===== src/rtl/orgasmall_pkg.sv =====
// Shared types and helpers for the program loader.
// Optional build macro LOADER_CHECKSUM_EN enables the trailing XOR checksum byte.
package orgasmall_pkg;

   typedef enum logic [2:0] {
      IDLE   = 3'd0,
      ADDR   = 3'd1,
      LEN    = 3'd2,
      DATA   = 3'd3,
      WRITE  = 3'd4,
      CHECK  = 3'd5,
      FINISH = 3'd6
   } loader_state_t;

   localparam logic [7:0] SYNC_BYTE_DEFAULT = 8'hA5;

   localparam int WORD_SIZE_DEFAULT = 32'sd8;

   localparam int ADDR_SIZE_DEFAULT = 32'sd8;

   // Number of whole bytes needed to carry a field of the given bit width.
   function automatic int bytes_for(input int bits);
      return (bits + 32'sd7) / 32'sd8;
   endfunction

   // Running XOR checksum update for one accepted byte.
   function automatic logic [7:0] chk_update(input logic [7:0] acc, input logic [7:0] b);
      return acc ^ b;
   endfunction

endpackage


===== src/rtl/program_loader_byte_shifter.sv =====
// byte_shifter: MSB-first byte accumulator shared by every multi-byte field.
// A load shifts one byte in; 'full' flags the load that completes a field of
// 'target' bytes. Clear wins over load so a field can be closed and the
// accumulator emptied in the same cycle.
module byte_shifter #(
   parameter int NBYTES = 1,
   parameter int CW     = $clog2(NBYTES + 1)
) (
   input  logic                  clk,
   input  logic                  rst,
   input  logic                  clear,
   input  logic                  load,
   input  logic [7:0]            byte_in,
   input  logic [CW-1:0]         target,
   output logic [NBYTES*8-1:0]   value_next,
   output logic                  full
);

   localparam int SW = NBYTES * 8;

   logic [SW-1:0]   shreg_r;
   logic [CW-1:0]   count_r;
   logic [SW+7:0]   cat_s;

   // Value the register would hold after shifting in byte_in; older high bytes fall off.
   always_comb begin
      cat_s      = {shreg_r, byte_in};
      value_next = cat_s[SW-1:0];
      if (load && ((count_r + CW'(1)) == target)) begin
         full = 1'b1;
      end else begin
         full = 1'b0;
      end
   end

   // Shift register and byte counter.
   always_ff @(posedge clk or negedge rst) begin
      if (!rst) begin
         shreg_r <= {SW{1'b0}};
         count_r <= {CW{1'b0}};
      end else if (clear) begin
         shreg_r <= {SW{1'b0}};
         count_r <= {CW{1'b0}};
      end else if (load) begin
         shreg_r <= value_next;
         count_r <= count_r + CW'(1);
      end else begin
         shreg_r <= shreg_r;
         count_r <= count_r;
      end
   end

endmodule


===== src/rtl/program_loader.sv =====
// program_loader: framed byte-stream boot loader driving the main memory write port.
// Frame: SYNC, ADDR, LEN (word count), LEN words, optional CHK.
// Build macro LOADER_CHECKSUM_EN adds the CHK byte and the CHECK state; without it
// error is permanently 0.
module program_loader
   import orgasmall_pkg::*;
#(
   parameter int         WORD_SIZE = WORD_SIZE_DEFAULT,
   parameter int         ADDR_SIZE = ADDR_SIZE_DEFAULT,
   parameter logic [7:0] SYNC_BYTE = SYNC_BYTE_DEFAULT
) (
   input  logic                  clk,
   input  logic                  rst,
   input  logic [7:0]            in_data,
   input  logic                  in_valid,
   output logic                  in_ready,
   output logic [WORD_SIZE-1:0]  mem_data,
   output logic [ADDR_SIZE-1:0]  mem_addr,
   output logic                  mem_en_write,
   output logic                  cpu_hold,
   output logic                  done,
   output logic                  error
);

   localparam int BPW = bytes_for(WORD_SIZE);
   localparam int ABW = bytes_for(ADDR_SIZE);
   localparam int NB  = (ABW > BPW) ? ABW : BPW;
   localparam int CW  = $clog2(NB + 1);
   localparam int SW  = NB * 8;

   localparam logic [CW-1:0] ABW_C = CW'(ABW);
   localparam logic [CW-1:0] BPW_C = CW'(BPW);

`ifdef LOADER_CHECKSUM_EN
   localparam loader_state_t END_STATE = CHECK;
`else
   localparam loader_state_t END_STATE = FINISH;
`endif

   loader_state_t           state_r;
   loader_state_t           state_s;

   logic                    accept_s;
   logic                    sh_load_s;
   logic                    sh_clear_s;
   logic [CW-1:0]           sh_target_s;
   logic [SW-1:0]           sh_value_s;
   logic                    sh_full_s;
   logic                    fin_ok_s;
   logic [ADDR_SIZE-1:0]    field_s;
   logic [ADDR_SIZE-1:0]    idx_inc_s;

   logic [ADDR_SIZE-1:0]    base_r;
   logic [ADDR_SIZE-1:0]    len_r;
   logic [ADDR_SIZE-1:0]    idx_r;
   logic [WORD_SIZE-1:0]    mem_data_r;
   logic [ADDR_SIZE-1:0]    mem_addr_r;
   logic                    mem_en_write_r;
   logic                    in_ready_r;
   logic                    cpu_hold_r;
   logic                    done_r;
   logic                    error_r;
`ifdef LOADER_CHECKSUM_EN
   logic [7:0]              chk_r;
`endif

   assign accept_s  = in_valid && in_ready_r;
   assign field_s   = sh_value_s[ADDR_SIZE-1:0];
   assign idx_inc_s = idx_r + ADDR_SIZE'(1);

   byte_shifter #(
      .NBYTES (NB),
      .CW     (CW)
   ) u_shifter (
      .clk        (clk),
      .rst        (rst),
      .clear      (sh_clear_s),
      .load       (sh_load_s),
      .byte_in    (in_data),
      .target     (sh_target_s),
      .value_next (sh_value_s),
      .full       (sh_full_s)
   );

   // Next-state logic and shifter control for the frame parser.
   always_comb begin
      state_s     = state_r;
      sh_load_s   = 1'b0;
      sh_clear_s  = 1'b0;
      sh_target_s = ABW_C;
      fin_ok_s    = 1'b1;
      case (state_r)
         IDLE: begin
            if (accept_s && (in_data == SYNC_BYTE)) begin
               sh_clear_s = 1'b1;
               state_s    = ADDR;
            end else begin
               state_s    = IDLE;
            end
         end
         ADDR: begin
            sh_load_s = accept_s;
            if (sh_full_s) begin
               sh_clear_s = 1'b1;
               state_s    = LEN;
            end else begin
               state_s    = ADDR;
            end
         end
         LEN: begin
            sh_load_s = accept_s;
            if (sh_full_s) begin
               sh_clear_s = 1'b1;
               if (field_s == {ADDR_SIZE{1'b0}}) begin
                  state_s = END_STATE;
               end else begin
                  state_s = DATA;
               end
            end else begin
               state_s = LEN;
            end
         end
         DATA: begin
            sh_target_s = BPW_C;
            sh_load_s   = accept_s;
            if (sh_full_s) begin
               sh_clear_s = 1'b1;
               state_s    = WRITE;
            end else begin
               state_s    = DATA;
            end
         end
         WRITE: begin
            if (idx_inc_s == len_r) begin
               state_s = END_STATE;
            end else begin
               state_s = DATA;
            end
         end
         CHECK: begin
`ifdef LOADER_CHECKSUM_EN
            if (accept_s) begin
               fin_ok_s = (in_data == chk_r);
               state_s  = FINISH;
            end else begin
               state_s  = CHECK;
            end
`else
            state_s = IDLE;
`endif
         end
         FINISH: begin
            state_s = IDLE;
         end
         default: begin
            state_s = IDLE;
         end
      endcase
   end

   // Parser state register; reset aborts any frame in flight.
   always_ff @(posedge clk or negedge rst) begin
      if (!rst) begin
         state_r <= IDLE;
      end else begin
         state_r <= state_s;
      end
   end

   // Status outputs registered from the next state so they line up with it.
   always_ff @(posedge clk or negedge rst) begin
      if (!rst) begin
         in_ready_r     <= 1'b1;
         cpu_hold_r     <= 1'b0;
         mem_en_write_r <= 1'b0;
         done_r         <= 1'b0;
         error_r        <= 1'b0;
      end else begin
         in_ready_r     <= (state_s != WRITE) && (state_s != FINISH);
         cpu_hold_r     <= (state_s != IDLE);
         mem_en_write_r <= (state_s == WRITE);
         done_r         <= (state_s == FINISH) && fin_ok_s;
         error_r        <= (state_s == FINISH) && !fin_ok_s;
      end
   end

   // Captured header fields and the word index within the frame.
   always_ff @(posedge clk or negedge rst) begin
      if (!rst) begin
         base_r <= {ADDR_SIZE{1'b0}};
         len_r  <= {ADDR_SIZE{1'b0}};
         idx_r  <= {ADDR_SIZE{1'b0}};
      end else begin
         if ((state_r == ADDR) && sh_full_s) begin
            base_r <= field_s;
         end else begin
            base_r <= base_r;
         end
         if ((state_r == LEN) && sh_full_s) begin
            len_r <= field_s;
            idx_r <= {ADDR_SIZE{1'b0}};
         end else if (state_r == WRITE) begin
            len_r <= len_r;
            idx_r <= idx_inc_s;
         end else begin
            len_r <= len_r;
            idx_r <= idx_r;
         end
      end
   end

   // Memory address/data: loaded as the last byte of a word arrives, held otherwise.
   always_ff @(posedge clk or negedge rst) begin
      if (!rst) begin
         mem_data_r <= {WORD_SIZE{1'b0}};
         mem_addr_r <= {ADDR_SIZE{1'b0}};
      end else if ((state_r == DATA) && sh_full_s) begin
         mem_data_r <= sh_value_s[WORD_SIZE-1:0];
         mem_addr_r <= base_r + idx_r;
      end else begin
         mem_data_r <= mem_data_r;
         mem_addr_r <= mem_addr_r;
      end
   end

`ifdef LOADER_CHECKSUM_EN
   // XOR of every byte after SYNC (header and data), restarted at each SYNC.
   always_ff @(posedge clk or negedge rst) begin
      if (!rst) begin
         chk_r <= 8'h00;
      end else if ((state_r == IDLE) && accept_s) begin
         chk_r <= 8'h00;
      end else if (accept_s && ((state_r == ADDR) || (state_r == LEN) || (state_r == DATA))) begin
         chk_r <= chk_update(chk_r, in_data);
      end else begin
         chk_r <= chk_r;
      end
   end
`endif

   assign in_ready     = in_ready_r;
   assign cpu_hold     = cpu_hold_r;
   assign mem_en_write = mem_en_write_r;
   assign mem_data     = mem_data_r;
   assign mem_addr     = mem_addr_r;
   assign done         = done_r;
   assign error        = error_r;

endmodule

===== config.mk =====
export PLATFORM = asap7
export DESIGN_NAME = program_loader
export DESIGN_NICKNAME = d
export VERILOG_FILES = /design/src/rtl/orgasmall_pkg.sv /design/src/rtl/program_loader_byte_shifter.sv /design/src/rtl/program_loader.sv
export SDC_FILE = /design/constraint.sdc
export NUM_CORES = 1
export LEC_CHECK = 0
export BUFFER_PORTS_ARGS = -buffer_cell BUFx2_ASAP7_75t_R
export CAP_MARGIN = 20
export CORE_UTILIZATION = 48
export CORNER = BC
export DETAILED_ROUTE_END_ITERATION = 8
export PLACE_DENSITY = 0.69
export SYNTH_ARGS = -nofsm -noshare
export SYNTH_HDL_FRONTEND = slang
export SYNTH_SLANG_ARGS = --single-unit

===== constraint.sdc =====
# times in ps, capacitances in fF
create_clock -name clk -period 340 [get_ports clk]
set_input_delay 17 -clock clk [delete_from_list [all_inputs] [get_ports clk]]
set_output_delay 17 -clock clk [all_outputs]
set_load 2 [all_outputs]

==> results of run 1 <==
[power by group]
group | leakage [nW] | internal [W] | switching [W]
Clock | 0.511 | 0.0000421 | 0.0000685
Combinational | 16.3 | 0.000256 | 0.000220
Sequential | 5.43 | 0.000311 | 0.0000606
[timing repair]
| action | CTS | global route |
|---|---|---|
| endpoints found under the hold margin | 24 | 7 |
| hold buffers | 9 | 4 |
| resized for setup | 0 | 0 |
[final timing paths]
| path | slack [ps] | to |
|---|---|---|
| hold / removal | 3 | base_r[1] |
| min in group asynchronous | 3 | state_r[2] |
| setup reg to reg | 28 | mem_addr[7] |
| setup / recovery | 28 | mem_addr[7] |
| max in group asynchronous | 285 | in_ready |
| hold reg to reg | 47 | u_shifter.count_r |
[stage by stage]
| step | std cells | setup slack, ps | hold slack (ps) | instance area (µm²) |
|---|---|---|---|---|
| 6_report | 420 | 28.49 | 3.129 | 45.20 |
| 5_1_grt | 420 | 16.25 | 1.308 | 45.20 |
| 4_1_cts | 416 | 28.08 | 0.2938 | 44.91 |
| 3_5_place_dp | 400 | 32.68 | 36.42 | 43.57 |
| 3_3_place_gp | 400 | 35.22 | 36.22 | 43.57 |
| 2_1_floorplan | 316 | 25.45 | -8.792 | 40.31 |
[area by class of cell]
cell class / instances / area (µm²)
inverters: 45 / 1.983
fillers: 412 / 31.32
multi-input cells: 158 / 16.61
well taps: 64 / 1.866
tie cells: 49 / 2.143
repair buffers: 49 / 3.718
clock inverters: 1 / 0.08748
flip-flops and latches: 48 / 18.20
clock buffers: 6 / 0.5978
[synth_stat cells (all sizes together)]
cell type,count,share of area
AND2,18,0.041
AND3,9,0.021
AND4,2,0.0053
AO21,29,0.066
AO221,1,0.0038
AO32,1,0.0030
AOI21,2,0.0061
BUF,16,0.036
DFFASRHQN,48,0.48
FA,5,0.027
INV,45,0.052
MAJ,2,0.0069
NAND2,19,0.043
NOR2,11,0.025
NOR3,1,0.0076
OA21,12,0.032
OAI21,2,0.0061
OR2,6,0.014
OR3,11,0.026
OR4,5,0.013
OR5,5,0.016
TIEHI,1,0.0011
TIELO,1,0.0011
XNOR2,10,0.042
XOR2,7,0.029
[worst max-delay path, stage by stage (launching register included)]
cell,delay [ps]
DFFASRHQNx1,53
OR2x2,25
MAJx2,21
MAJx2,19
INVx1,9
FAx1,13
INVx1,13
FAx1,16
INVx1,13
FAx1,19
FAx1,23
XOR2x2,32
XNOR2x2,25
NOR2x1,7
AO21x1,12
[cells by family (layout without fill, tap and decap cells)]
kind of cell | count (synthesis) | count (layout) | synth area share
AO/OA/AOI/OAI | 47 | 47 | 0.1174
XOR/XNOR | 17 | 17 | 0.07165
adder cells (fa/ha/maj) | 7 | 7 | 0.03354
buffers and inverters | 61 | 101 | 0.08803
flip-flops | 48 | 48 | 0.4756
other | 2 | 49 | 0.002287
AND/OR/NAND/NOR | 87 | 87 | 0.2115
[sequential cells by signal, summed over array words and instances (netlist names)]
register / flops
base_r: 8
cpu_hold: 1
done: 1
idx_r: 8
in_ready: 1
len_r: 8
mem_addr: 8
mem_data: 8
mem_en_write: 1
state_r: 3
u_shifter.count_r: 1
[metal layers]
metal | vias up | part of all wire | GRT usage
M1 | 957 | - | -
M2 | 1401 | 0.37 | 0.1524
M3 | 133 | 0.52 | 0.1519
M4 | 31 | 0.073 | 0.01928
M5 | 0 | 0.034 | 0.01932
M6 | 0 | 0 | 0
M7 | - | 0 | 0
==> results by group, run 1 <==
Hold path
  – Worst Hold Class: in -> reg
  – Depth of the worst hold-timing path: 3
  – Worst hold path startpoint: in_data[1]

Cells and area
  – Share of layout cells above drive strength 1: 0.3202
  – Number of diodes added for antenna fixing: 0
  – Commonest non-fill, non-tap cells in the layout: DFFASRHQNx1, TIEHIx1, BUFx2
  – Share of the core filled with cells in the final layout: 0.5907
  – Net count, final: roughly 370
  – Area delta synth->final: 18.14%

Clock tree
  – Maximum number of buffers from clock root to sink: 2
  – Clock sinks: 48
  – Root Driver: BUFx2
  – Clock latency on the worst-skew pair: ~42 ps
  – # Post-CTS Setup Buffers: 0
  – CTS tree: built
  – H-tree depth: 2
  – Clock-pin slew on the worst setup and hold paths: 33 ps
  – CTS Buf Count: 5

Critical path
  – Required time worst endpoint: 369 ps
  – Depth of the worst register-to-register path: 14
  – CP Launch Point: base_r[0]
  – Setup crit end kind: register
  – Start-to-end type of the worst setup path: reg -> reg
  – Kind of start point of the critical path: register
  – Arr. time, crit path: around 340 ps
  – Launch point of the worst reg-to-reg path: base_r[0]
  – Largest driver fanout on the critical path: 3

Timing
  – Count of endpoints failing hold in the final timing report: 0
  – Setup skew after layout: approximately 4.4 ps
  – Post-layout min period: just over 300 ps
  – Setup repair after global routing missed its margin: no
  – Final worst-path cycle share: 0.9162
  – Final-report setup violation count: 0
  – Maximum achievable frequency: roughly 3200 MHz
  – Actual transition at the worst max-transition pin: between 150 and 200 ps
  – Worst slew margin: 0.4886
  – Setup TNS after final layout: 0 ps
  – Final max-slew violation count: 0

Floorplanning
  – Placement Rows: 32
  – Die boundary height: roughly 11 µm
  – Starting density of the core: 0.5000
  – Number of top-level design ports: 32
  – Die span in x: between 10 and 15 µm
  – Core footprint: about 77 µm²
  – Die ar.: between 100 and 150 µm²

Drt
  – Number of remaining DRC errors: 0
  – Number of detailed-route iterations in the first pass: 4
  – Via count of the routed design: around 2500
  – Ratio of routed vias to standard cells: around 6
  – Initial detailed-routing violation count: between 60 and 70
  – Wire per inst: between 1.5 and 2 µm
  – Number of nets still failing antenna checks after routing: 0
  – M3 wirelength from detailed routing: around 330 µm
  – Wirelength, routed: approximately 650 µm
  – M2 Wirelength: between 200 and 250 µm
  – Sum of M4 wire segment lengths after detailed routing: 47 µm

Synthesis
  – Sequential share of the synthesized area: 0.4756
  – Post-synth design cell area: between 30 and 40 µm²
  – Synthesized area divided by synthesized cell count: roughly 0.14 µm²
  – Syn Inst Count: between 200 and 300
  – Ys Warns: 1
  – Number of unique standard cell types used by synthesis: 32
  – Flip-flop and latch count after synthesis: between 40 and 50

Pwr
  – Worst IR Drop VDD: between 3 and 4 mV
  – Total leakage power: between 20 and 25 nW
  – Total power density per cell area: 21210 nW/µm²
  – Power, Total: 0.0009586 W

Global routing
  – First-pass GRT wire length: 1108 µm
  – Vias in the first global route: approximately 2400
  – Gr usage total: 0.07058
  – GRT overflow: 0
  – Largest net degree at the start of global routing: 49

Status
  – Status: finished clean

Place
  – Global placement routability congestion: about 0.53
  – HPWL after detailed placement: roughly 480 µm
  – Count of port buffers added during placement: 30

Job
  – Max cap viols: 0
No activity file was read; power rests on OpenSTA's default activity.
==> run 2: changes to the inputs <==
--- a/config.mk
+++ b/config.mk
@@ -6,11 +6,12 @@
 export NUM_CORES = 1
 export LEC_CHECK = 0
 export BUFFER_PORTS_ARGS = -buffer_cell BUFx2_ASAP7_75t_R
-export CAP_MARGIN = 20
 export CORE_UTILIZATION = 48
 export CORNER = BC
 export DETAILED_ROUTE_END_ITERATION = 8
+export MAX_ROUTING_LAYER = M5
 export PLACE_DENSITY = 0.69
+export SLEW_MARGIN = 20
 export SYNTH_ARGS = -nofsm -noshare
 export SYNTH_HDL_FRONTEND = slang
 export SYNTH_SLANG_ARGS = --single-unit
==> run 2 against run 1 <==
  * Sequential power about the same
  * Utilization decreased by 0.095 points
  * Hold slack got worse by 1.0 ps
  * Combinational power about the same
  * Sequential cell count unchanged
  * Clock skew increased by 0.46 ps
  * Final area decreased by 0.16%
  * Count of clock-buffer cells in the layout unchanged
  * Clock power about the same
  * First-iteration DRC count decreased by 37%
  * Critical path type unchanged
==> results by group, run 2 (synthesis results as in run 1) <==
Clock tree
  – Root Driver: BUFx2
  – CTS tree: built
  – Cells resized by post-CTS repair: 0 (unchanged)
  – CTS Buf Count: 5 (unchanged)
  – Maximum number of buffers from clock root to sink: 2 (unchanged)
  – Clock latency on the worst-skew pair: 43 ps (about the same)
  – Clock sinks: 48 (unchanged)
  – Clock-pin slew on the worst setup and hold paths: 31 ps (-2 ps)
  – H-tree depth: 2 (unchanged)

Pwr
  – Total leakage power: 22.24 nW (-0.20%)
  – Worst IR Drop VDD: 3.774 mV (+0.32%)
  – Total power density per cell area: 21270 nW/µm² (+0.31%)

Cells and area
  – Commonest non-fill, non-tap cells in the layout: DFFASRHQNx1, TIEHIx1, BUFx2
  – Number of diodes added for antenna fixing: 0 (unchanged)
  – Share of layout cells above drive strength 1: 0.3183 (-0.001915)
  – Area delta synth->final: 17.95%
  – Share of the core filled with cells in the final layout: 0.5897 (-0.0009530)
  – Net count, final: 371 (-0.27%)

Critical path
  – Largest driver fanout on the critical path: 3 (unchanged)
  – Start-to-end type of the worst setup path: reg -> reg
  – Kind of start point of the critical path: register
  – Sequence of cells on the critical path: OR2x2 > MAJx2 > MAJx2 > INVx1 > FAx1 > INVx1 > FAx1 > INVx1 > FAx1 > FAx1 > XOR2x2 > XNOR2x2 > NOR2x1 > AO21x1
  – Required time worst endpoint: 370 ps (about the same)
  – Crit-path max cell delay: 53 ps (about the same)
  – Arr. time, crit path: 342 ps (about the same)
  – Max stage delay cell, worst path: DFFASRHQNx1
  – Most used cell, CP: FAx1
  – Setup crit end kind: register

Global routing
  – Gr usage total: 0.09179 (+0.02121)
  – Largest net degree at the start of global routing: 49 (unchanged)
  – GRT overflow: 0 (unchanged)
  – Vias in the first global route: 2422 (-0.41%)
  – First-pass GRT wire length: 1105 µm (-0.27%)

Drt
  – Number of nets still failing antenna checks after routing: 0 (unchanged)
  – Number of detailed-route iterations in the first pass: 3 (-1)
  – Wire per inst: 1.547 µm (+0.70%)
  – Wirelength, routed: 648 µm (+0.47%)
  – Initial detailed-routing violation count: 42 (-37%)
  – M3 wirelength from detailed routing: 341 µm (+2.1%)
  – Via count of the routed design: 2506 (-0.63%)
  – Ratio of routed vias to standard cells: 5.981 (-0.40%)
  – Sum of M4 wire segment lengths after detailed routing: 45 µm (-4.3%)
  – Number of remaining DRC errors: 0 (unchanged)
  – M2 Wirelength: 238 µm (-0.83%)

Timing
  – Actual transition at the worst max-transition pin: 164.4 ps (+0.7742 ps)
  – Worst slew margin: 0.4861 (-0.002419)
  – Final max-slew violation count: 0 (unchanged)
  – Tightest hold margin: 2.080 ps (-1.049 ps)
  – Final WS setup: 27.79 ps (-0.7084 ps)
  – Setup skew after layout: 4.830 ps (+0.4557 ps)
  – Setup TNS after final layout: 0 ps (unchanged)
  – Final worst-path cycle share: 0.9183 (+0.002084)
  – Setup repair after global routing missed its margin: no
  – Final-report setup violation count: 0 (unchanged)
  – Post-layout min period: 312.2 ps (+0.7084 ps)
  – Maximum achievable frequency: 3203 MHz (-0.23%)
  – Count of endpoints failing hold in the final timing report: 0 (unchanged)

Place
  – HPWL after detailed placement: 476.2 µm (-0.19%)
  – Count of port buffers added during placement: 30 (unchanged)
  – Global placement routability congestion: 0.5530 (+4.7%)
  – Pre-CTS setup slack: 32.64 ps (-0.03870 ps)

Floorplanning
  – Die span in x: 10.93 µm (unchanged)
  – Placement Rows: 32 (unchanged)
  – Starting density of the core: 0.5000 (unchanged)
  – Die ar.: 119.4 µm² (unchanged)
  – Number of top-level design ports: 32 (unchanged)
  – Core footprint: 76.52 µm² (unchanged)
  – Die boundary height: 10.93 µm (unchanged)

Status
  – Status: finished clean

Job
  – Max cap viols: 0 (unchanged)

Hold path
  – Worst Hold Class: in -> reg
run 2: metal layers:
metal,global-route usage,up-vias,part of all wire
M7,-,-,0
M6,-,0,0
M5,0.01863,0,0.034
M4,0.01994,29,0.069
M3,0.1537,100,0.53
M2,0.1496,1422,0.37
M1,-,955,-
run 2: per-stage QoR:
| step | instance area [µm²] | power [W] | instances |
|---|---|---|---|
| 2_1_floorplan | 40.31 | 0.0007772 | 316 |
| 3_3_place_gp | 43.57 | 0.0008494 | 400 |
| 3_5_place_dp | 43.57 | 0.0008526 | 400 |
| 4_1_cts | 44.91 | 0.0009629 | 416 |
| 5_1_grt | 45.13 | 0.0009961 | 419 |
| 6_report | 45.13 | 0.0009600 | 419 |
run 2: area by class of cell:
cell class                      instances  area (µm²)
Clock buffer                            6      0.5978
Sequential cell                        48       18.20
Tie cell                               49       2.143
Inverter                               45       1.983
Timing Repair Buffer                   48       3.645
Tap cell                               64       1.866
Multi-Input combinational cell        158       16.61
Clock inverter                          1     0.08748
Fill cell                             421       31.39
run 2: worst max-delay path: cells and delay by family, from the launching register on:
| family | cells | cell delay (ps) |
|---|---|---|
| simple gates | 2 | 32 |
| buf+inv | 3 | 35 |
| fa+ha+maj | 6 | 112 |
| compound gates | 1 | 12 |
| flops | 1 | 53 |
| xor+xnor | 2 | 57 |
run 2: worst paths after layout:
| path | start | endpoint | slack, ps | depth (start not counted) |
|---|---|---|---|---|
| hold reg to reg | u_shifter.count_r | u_shifter.count_r | 46 | 1 |
| setup / recovery | base_r[0] | mem_addr[7] | 28 | 14 |
| hold / removal | in_data[3] | len_r[3] | 2 | 3 |
| setup reg to reg | base_r[0] | mem_addr[7] | 28 | 14 |
| max in group asynchronous | rst | in_ready | 285 | 1 |
| min in group asynchronous | rst | state_r[2] | 3 | 1 |
run 2: where the power goes:
group          total (W)  leakage, nW  internal (W)  switching (W)
logic           0.000476         16.3      0.000256       0.000220
registers       0.000372         5.43      0.000311      0.0000605
clock network   0.000112        0.511     0.0000422      0.0000700
run 2: timing repair:
item / CTS / global route
hold buffers: 9 / 3
hold endpoints to repair: 24 / 4
endpoints found under the setup margin: 0 / 0
setup buffers: 0 / 0
